File: config.mk
export PLATFORM = asap7
export DESIGN_NAME = register_serializer
export DESIGN_NICKNAME = d
export VERILOG_FILES = /design/src/rtl/register_serializer.sv
export SDC_FILE = /design/constraint.sdc
export NUM_CORES = 1
export LEC_CHECK = 0
export BUFFER_PORTS_ARGS = -buffer_cell BUFx4_ASAP7_75t_R
export CAP_MARGIN = 10
export CORE_MARGIN = 1
export CORE_UTILIZATION = 55
export CORNER = WC
export DETAILED_ROUTE_END_ITERATION = 12
export HOLD_SLACK_MARGIN = 10.0
export PLACE_DENSITY = 0.9
export REMOVE_ABC_BUFFERS = 1
export SKIP_LAST_GASP = 1
export SLEW_MARGIN = 15
export SYNTH_ARGS = -nofsm -noshare
export SYNTH_HDL_FRONTEND = slang
export SYNTH_SLANG_ARGS = --single-unit
File: constraint.sdc
# times in ps, capacitances in fF
create_clock -name CLK -period 420 [get_ports CLK]
set_input_delay 105 -clock CLK [delete_from_list [all_inputs] [get_ports CLK]]
set_output_delay 105 -clock CLK [all_outputs]
set_load 5 [all_outputs]
File: src/rtl/register_serializer.sv
// Parallel-to-serial shifter with a valid/enable handshake and a one-cycle Done pulse.
// Define SERIALIZER_PARITY_EN to append an even-parity bit after the data bits.
module register_serializer #(
  parameter int WIDTH     = 8,
  parameter bit MSB_FIRST = 1'b1
) (
  input  logic             CLK,
  input  logic             Reset,
  input  logic             Load,
  input  logic [WIDTH-1:0] DataInput,
  input  logic             Enable,
  output logic             DataOutput,
  output logic             Valid,
  output logic             Busy,
  output logic             Done
);

  localparam int CW = $clog2(WIDTH + 1);

`ifdef SERIALIZER_PARITY_EN
  typedef enum logic [1:0] {IDLE, SHIFT, PARITY} state_t;
`else
  typedef enum logic [1:0] {IDLE, SHIFT} state_t;
`endif

  state_t           state, state_d;
  logic [WIDTH-1:0] sreg, sreg_d;
  logic [CW-1:0]    cnt, cnt_d;
  logic             dout_d, valid_d, busy_d, done_d;
  logic             xfer;
`ifdef SERIALIZER_PARITY_EN
  logic             parity, parity_d;
`endif

  assign xfer = Valid & Enable;

  // NOTE: every signal gets a default before the case so no path leaves it
  // unassigned; otherwise synthesis infers a latch.
  always_comb begin
    state_d  = state;
    sreg_d   = sreg;
    cnt_d    = cnt;
    dout_d   = DataOutput;
    valid_d  = Valid;
    busy_d   = Busy;
    done_d   = 1'b0;
`ifdef SERIALIZER_PARITY_EN
    parity_d = parity;
`endif
    unique case (state)
      IDLE: begin
        if (Load) begin
          sreg_d  = DataInput;
          cnt_d   = CW'(WIDTH);
          dout_d  = MSB_FIRST ? DataInput[WIDTH-1] : DataInput[0];
          valid_d = 1'b1;
          busy_d  = 1'b1;
          state_d = SHIFT;
`ifdef SERIALIZER_PARITY_EN
          parity_d = ^DataInput;
`endif
        end
      end
      SHIFT: begin
        if (xfer && cnt != '0) begin
          cnt_d = cnt - CW'(1);
          if (cnt == CW'(1)) begin
`ifdef SERIALIZER_PARITY_EN
            state_d = PARITY;
            dout_d  = parity;
`else
            state_d = IDLE;
            dout_d  = 1'b0;
            valid_d = 1'b0;
            busy_d  = 1'b0;
            done_d  = 1'b1;
`endif
          end else if (MSB_FIRST) begin
            sreg_d = {sreg[WIDTH-2:0], 1'b0};
            dout_d = sreg[WIDTH-2];
          end else begin
            sreg_d = {1'b0, sreg[WIDTH-1:1]};
            dout_d = sreg[1];
          end
        end
      end
`ifdef SERIALIZER_PARITY_EN
      PARITY: begin
        if (xfer) begin
          state_d = IDLE;
          dout_d  = 1'b0;
          valid_d = 1'b0;
          busy_d  = 1'b0;
          done_d  = 1'b1;
        end
      end
`endif
      default: state_d = IDLE;
    endcase
  end

  // NOTE: sequential state uses non-blocking assignments so every register
  // samples pre-edge values. The shift register is reset too, so an aborted
  // word leaves no residue that could be observed later.
  always_ff @(posedge CLK or negedge Reset) begin
    if (!Reset) begin
      state      <= IDLE;
      sreg       <= '0;
      cnt        <= '0;
      DataOutput <= 1'b0;
      Valid      <= 1'b0;
      Busy       <= 1'b0;
      Done       <= 1'b0;
`ifdef SERIALIZER_PARITY_EN
      parity     <= 1'b0;
`endif
    end else begin
      state      <= state_d;
      sreg       <= sreg_d;
      cnt        <= cnt_d;
      DataOutput <= dout_d;
      Valid      <= valid_d;
      Busy       <= busy_d;
      Done       <= done_d;
`ifdef SERIALIZER_PARITY_EN
      parity     <= parity_d;
`endif
    end
  end

endmodule

==> results of run 1 <==
cells by family (layout without fill, tap and decap cells):
kind of cell	Yosys count	count (layout)	share of synthesized area
compound gates	26	26	0.241
other cells	1	14	0.00360
simple gates	26	26	0.200
buf+inv	16	28	0.118
flops	14	14	0.437
repair_timing:
item / 4_1_cts / 5_1_grt
hold endpoints to repair: 0 / 0
endpoints found under the setup margin: 0 / 2
setup buffers: 0 / 0
gates resized for setup: 0 / 1
power by group through the flow:
stage | combinational, mW | sequential (mW) | clock (mW)
global route | 0.0739 | 0.0638 | 0.0157
detailed placement | 0.0694 | 0.0634 | 0
finish | 0.0697 | 0.0627 | 0.0147
floorplan | 0.0535 | 0.0661 | 0
global placement | 0.0688 | 0.0633 | 0
CTS | 0.0698 | 0.0626 | 0.0147
synthesized netlist by cell type (all sizes together):
library cell  count
AO32              1
AND3              2
NOR2              6
AOI21             1
NAND2             9
AND5              1
NAND3             1
OA211             2
OAI21             3
DFFASRHQN        14
INV               8
OA31              1
OR3               2
AND4              2
TIEHI             1
AO221             1
AOI211            1
AOI22             1
AO21              7
BUF               8
OR4               1
AND2              2
OA21              8
final timing paths:
check	slack, ps	from	to
hold / removal	44	Reset	Done
hold reg to reg	100	sreg[0]	sreg[0]
setup / recovery	11	Busy	Busy
setup reg to reg	64	cnt[1]	sreg[0]
max in group asynchronous	353	Reset	sreg[5]
min in group CLK	84	Load	cnt[0]
cell usage in the layout, fill, tap and decap left out:
master and instances:
AND4x1 1, AND2x2 2, BUFx4 15, OA211x2 2, INVx5 1, OA21x2 8, NAND2x1 9, OR4x1 1
AND5x1 1, AOI211x1 1, OR3x1 2, AO21x1 7, BUFx4f 1, NAND3x1 1, TIEHIx1 14, OAI21x1 3
INVx1 7, DFFASRHQNx1 14, AND3x1 2, NOR2x1 6, AO32x1 1, AND4x2 1, BUFx2 4, OA31x2 1
AOI22x1 1, AO221x1 1, AOI21x1 1
routing by layer:
| metal | vias up | share of wire | global-route usage |
|---|---|---|---|
| M1 | 317 | - | - |
| M2 | 431 | 0.39 | 0.135 |
| M3 | 36 | 0.48 | 0.100 |
| M4 | 10 | 0.079 | 0.0175 |
| M5 | 0 | 0.045 | 0.0259 |
| M6 | 0 | 0 | 0 |
| M7 | - | 0 | 0 |
registers in the layout (all words and copies together), names as in the netlist:
signal and cells:
Done 1, Busy 1, cnt 4, sreg 7
DataOutput 1
final cells by class:
| cell class | instances | area share |
|---|---|---|
| multi-input cells | 52 | 0.367 |
| inverters | 8 | 0.0279 |
| tie cells | 14 | 0.0419 |
| clock buffers | 3 | 0.0150 |
| flip-flops and latches | 14 | 0.363 |
| repair buffers | 17 | 0.118 |
| well taps | 34 | 0.0678 |
==> key figures, run 1 <==
Critical path
  – Setup crit end kind: primary output
  – Setup CP Type: reg2out
  – Crit path max fanout: 19
  – Critical path's slowest cell: DFFASRHQNx1
  – Reg2reg path depth: 3
  – Critical path arrival: 304 ps
  – WP buf/inv: 3
  – Worst-path cell chain: BUFx4f, INVx5, BUFx4
  – Worst path max stage delay: 106 ps
  – Delay-heaviest family, CP: buffers and inverters
  – CP startpoint kind: flip-flop
  – Cell depth of the worst setup path: 3
  – CP required: 315 ps

Timing
  – Final period util: 0.975
  – Worst Skew: 4.82 ps
  – Max Freq: 2440 MHz
  – Final setup fails: 0
  – Worst setup margin: 10.5 ps
  – RSZ-0062 raised after global routing: false
  – Fin Setup TNS: 0 ps
  – Slew Viols, Final: 0
  – Final Hold Vio Count: 0
  – WHS: 43.9 ps
  – Crit path time final: 409 ps
  – Worst-margin pin slew: 118 ps
  – Rel. slew slack: 0.630

Place
  – DP HPWL: 134 um
  – Dpl ws: 64.2 ps
  – Placed cells: 139
  – Port Buffers: 15
  – Placed Area: 14.4 um^2
  – Final RePlAce weighted congestion: 0.461

Layout
  – Fin cells: 142
  – Finished Core Util: 0.686
  – Fin nets: 122
  – Fraction of layout cells with a size suffix above 1: 0.324
  – Final Cell Area: 14.6 um^2
  – Seq. cell area: 5.31 um^2
  – Fillers: 118
  – ANT cells: 0
  – Synth-to-Final Area Change: 20.4%
  – Multi-input gate area: 5.37 um^2

Hold path
  – HP Class: in2async

Drt
  – Wire length on M4: 14 um
  – Initial DRT Pass Iterations: 2
  – Via density: 5.59
  – Final ANT Viol Nets: 0
  – Total Routed Length: 178 um
  – M3 Routed Length: 85 um
  – Routed vias: 794
  – Wire length per cell: 1.25 um
  – Iteration-0 DRC Markers: 24
  – Number of remaining DRC errors: 0
  – Wl on M2: 70 um

Power
  – Maximum vdd drop: 4070 uV
  – Sequential share of power: 0.426
  – Total power: 147 uW
  – Cell Int Power: 91.1 uW
  – Lkg Pwr: 133 nW
  – Clock network power share: 0.100
  – NetSw: 55.9 uW
  – Logic gate share of total power: 0.474
  – Switching fraction of total power: 0.380
  – Pwr/cell area: 10,100 nW/um^2

Run status
  – Status: finished, final reports clean

Synth
  – Cell taking the most area after synthesis: DFFASRHQNx1
  – Seq/Total Area, Yosys: 0.437
  – Synthesized instance count: 83
  – Flops & latches, synth: 14
  – Mapped Area: 12.1 um^2
  – Post-synth top area share: 0.437
  – Yosys warnings: 1
  – Ranking of synthesized cells by area: DFFASRHQNx1, OA21x2, NAND2x1, AO21x1, NOR2x1
  – Syn avg cell area: 0.146 um^2
  – Synth cell types: 28

Floorplan
  – Initial Utilization: 0.570
  – Num ports: 16
  – Die Y: 6.70 um
  – DIE AREA: 44.9 um^2
  – Die width: 6.70 um
  – Core area: 21.3 um^2
  – # rows: 17

Clock network
  – Clk root buf: BUFx2
  – CTS tree: done
  – # hold bufs at CTS: 0
  – Clock sink count: 14
  – Max H-tree Level: 1
  – Clock tree buffer depth: 2
  – Total CTS buffers: 3
  – Clock-pin slew on the worst setup and hold paths: 37 ps
  – Worst-Skew Late Latency: 61 ps

Global route
  – Vias in the first global route: 771
  – Total gr overflow: 0
  – GRT Overall Usage: 0.0561
  – Global-route wire length before repair: 320 um
  – Largest net degree at the start of global routing: 20

Flow run
  – Maxcap violations: 0
Power figures use the tool's default switching activity.
==> run 2: changes to the inputs <==
--- a/config.mk
+++ b/config.mk
@@ -7,12 +7,12 @@
 export LEC_CHECK = 0
 export BUFFER_PORTS_ARGS = -buffer_cell BUFx4_ASAP7_75t_R
 export CAP_MARGIN = 10
-export CORE_MARGIN = 1
+export CORE_MARGIN = 2
 export CORE_UTILIZATION = 55
 export CORNER = WC
 export DETAILED_ROUTE_END_ITERATION = 12
 export HOLD_SLACK_MARGIN = 10.0
-export PLACE_DENSITY = 0.9
+export PLACE_DENSITY = 0.79
 export REMOVE_ABC_BUFFERS = 1
 export SKIP_LAST_GASP = 1
 export SLEW_MARGIN = 15
==> run 2 against run 1 <==
Against the previous run:
- via count rose by 1.5%
- cell count rose by 2.1%
- global-route usage fell by 2.1 points
- non-clock buffer count rose by 4
- clock power rose by 48%
- combinational power rose by 5.3%
==> key figures, run 2 (synthesized netlist as in run 1, its figures left out) <==
Critical path
  – Worst setup startpoint: Busy
  – Setup CP Type: reg2out
  – R2r setup slk: 71 ps (+7 ps)
  – RR Startpoint: cnt[2]
  – Cell depth of the worst setup path: 3 (unchanged)
  – Critical path arrival: 273 ps (-31 ps)
  – CP startpoint kind: flip-flop
  – CP required: 315 ps (about the same)
  – CP endpoint: Busy
  – Reg2reg end: sreg[0]
  – Reg2reg path depth: 3 (unchanged)
  – Worst-path cell chain: BUFx2, INVx5, BUFx4
  – Crit path max fanout: 10 (-9)
  – Delay-heaviest family, CP: buffers and inverters
  – Worst path max stage delay: 98 ps (-8 ps)
  – Setup crit end kind: primary output
  – Critical path's slowest cell: DFFASRHQNx1
  – WP buf/inv: 3 (unchanged)

Clock network
  – Clock-pin slew on the worst setup and hold paths: 40 ps (+3 ps)
  – Post-CTS sizing: 0 (unchanged)
  – Clock sink count: 14 (unchanged)
  – Post-CTS Setup Inserts: 1 (+1)
  – CTS tree: done
  – Clk root buf: BUFx2
  – # hold bufs at CTS: 0 (unchanged)
  – Max H-tree Level: 1 (unchanged)
  – Worst-Skew Late Latency: 63 ps (+3 ps)
  – Clock tree buffer depth: 2 (unchanged)
  – Total CTS buffers: 3 (unchanged)

Layout
  – Largest regs: sreg: 7 flops, cnt: 4 flops
  – Fillers: 107 (-9.3%)
  – Finished Core Util: 0.747 (+0.0610)
  – Most frequent cells in the layout: BUFx4, DFFASRHQNx1, TIEHIx1
  – Biggest register: sreg
  – Max FFs per register: 7 (unchanged)
  – Fraction of layout cells with a size suffix above 1: 0.354 (+0.0299)
  – Most common cell after layout, fill and taps aside: BUFx4
  – Multi-input gate area: 5.37 um^2 (unchanged)
  – Final Cell Area: 15.0 um^2 (+2.5%)
  – ANT cells: 0 (unchanged)
  – Seq. cell area: 5.31 um^2 (unchanged)
  – Synth-to-Final Area Change: 23.4%
  – Fin nets: 126 (+3.3%)

Power
  – NetSw: 57.2 uW (+2.3%)
  – Pwr/cell area: 10,400 nW/um^2 (+3.4%)
  – Clock network power share: 0.140 (+0.040)
  – Logic gate share of total power: 0.471 (-0.003)
  – Total power: 156 uW (+6.0%)
  – Maximum vdd drop: 4560 uV (+12%)
  – Cell Int Power: 98.6 uW (+8.2%)
  – Sequential share of power: 0.390 (-0.036)
  – Switching fraction of total power: 0.367 (-0.0132)
  – Lkg Pwr: 140 nW (+5.9%)

Floorplan
  – # rows: 16 (-1)
  – DIE AREA: 75.7 um^2 (+69%)
  – Die Y: 8.70 um (+30%)
  – Die width: 8.70 um (+30%)
  – Initial Utilization: 0.605 (+0.0356)
  – Core area: 20.1 um^2 (-5.9%)
  – Num ports: 16 (unchanged)

Place
  – DP HPWL: 165 um (+23%)
  – Port Buffers: 15 (unchanged)
  – Placed Area: 14.5 um^2 (+1.0%)
  – Final RePlAce weighted congestion: 0.512 (+11%)

Timing
  – RSZ-0062 raised after global routing: false
  – Worst Skew: 5.24 ps (+0.418 ps)
  – Slew Viols, Final: 0 (unchanged)
  – Final Hold Vio Count: 0 (unchanged)
  – Max Freq: 2640 MHz (+8.3%)
  – Worst-margin pin slew: 103 ps (-15.6 ps)
  – Crit path time final: 378 ps (-31.2 ps)
  – Rel. slew slack: 0.679 (+0.0489)
  – Final setup fails: 0 (unchanged)
  – Final period util: 0.901 (-0.0744)

Drt
  – Total Routed Length: 200 um (+12%)
  – Final ANT Viol Nets: 0 (unchanged)
  – Routed vias: 806 (+1.5%)
  – Initial DRT Pass Iterations: 3 (+1)
  – Wire length on M4: 15 um (+7.1%)
  – Iteration-0 DRC Markers: 12 (-50%)
  – M3 Routed Length: 91 um (+7.1%)
  – Number of remaining DRC errors: 0 (unchanged)
  – Via density: 5.56 (-0.59%)
  – Wl on M2: 77 um (+10%)
  – Wire length per cell: 1.38 um (+10%)

Global route
  – Vias in the first global route: 772 (+0.13%)
  – GRT Overall Usage: 0.0351 (-0.0209)
  – Total gr overflow: 0 (unchanged)
  – Largest net degree at the start of global routing: 15 (-25%)
  – Global-route wire length before repair: 349 um (+9.1%)

Hold path
  – HP Class: in2async

Run status
  – Status: finished, final reports clean

Flow run
  – Maxcap violations: 0 (unchanged)
[run 2: cell count changes in the layout (fill, tap and decap cells not counted)]
cell	change
BUFx2	+5
BUFx4f	-1
BUFx8	+1
[run 2: power by group through the flow]
| stage | Sequential, mW | Combinational (mW) | Clock [mW] |
|---|---|---|---|
| 4_1_cts | 0.0609 | 0.0738 | 0.0220 |
| 2_1_floorplan | 0.0661 | 0.0535 | 0 |
| 6_report | 0.0608 | 0.0734 | 0.0218 |
| 3_3_place_gp | 0.0625 | 0.0717 | 0 |
| 3_5_place_dp | 0.0626 | 0.0725 | 0 |
| 5_1_grt | 0.0616 | 0.0776 | 0.0233 |
[run 2: per-stage QoR]
| step | setup slack [ps] | hold slack, ps | cells | TNS (ps) |
|---|---|---|---|---|
| after floorplan | -15.2 | 76.8 | 88 | -63.8 |
| after global placement | 61.0 | 99.1 | 140 | 0 |
| after detailed placement | 55.7 | 99.5 | 140 | 0 |
| after CTS | 40.5 | 40.1 | 145 | 0 |
| after global routing | 29.8 | 36.9 | 145 | 0 |
| final | 41.8 | 40.4 | 145 | 0 |
[run 2: layout make-up]
cell class	instances	area share
clock buffer	4	0.0263
inverter	8	0.0272
multi-input combinational	52	0.358
sequential	14	0.354
tap	32	0.0623
tie	14	0.0409
timing repair buffer	21	0.131
[run 2: how the worst min path moves through the flow]
stage / from / to / cells past startpoint
2_1_floorplan: Reset / Busy / 0
3_3_place_gp: cnt[3] / cnt[3] / 1
3_5_place_dp: cnt[3] / cnt[3] / 1
4_1_cts: Reset / Done / 1
5_1_grt: Reset / Done / 1
6_report: Reset / Done / 1
[run 2: per-layer routing]
metal / track usage / share of wire / vias up
M4: 0.00905 / 0.075 / 12
M6: 0 / 0 / 0
M3: 0.0635 / 0.46 / 43
M5: 0.0275 / 0.075 / 0
M1: - / - / 326
M2: 0.0731 / 0.39 / 425
M7: 0 / 0 / -
[run 2: worst reg2reg max path, stage delays in order, from the launching register on]
cell         delay [ps]
DFFASRHQNx1         131
AND3x1               59
OA31x2               75
AO32x1               58
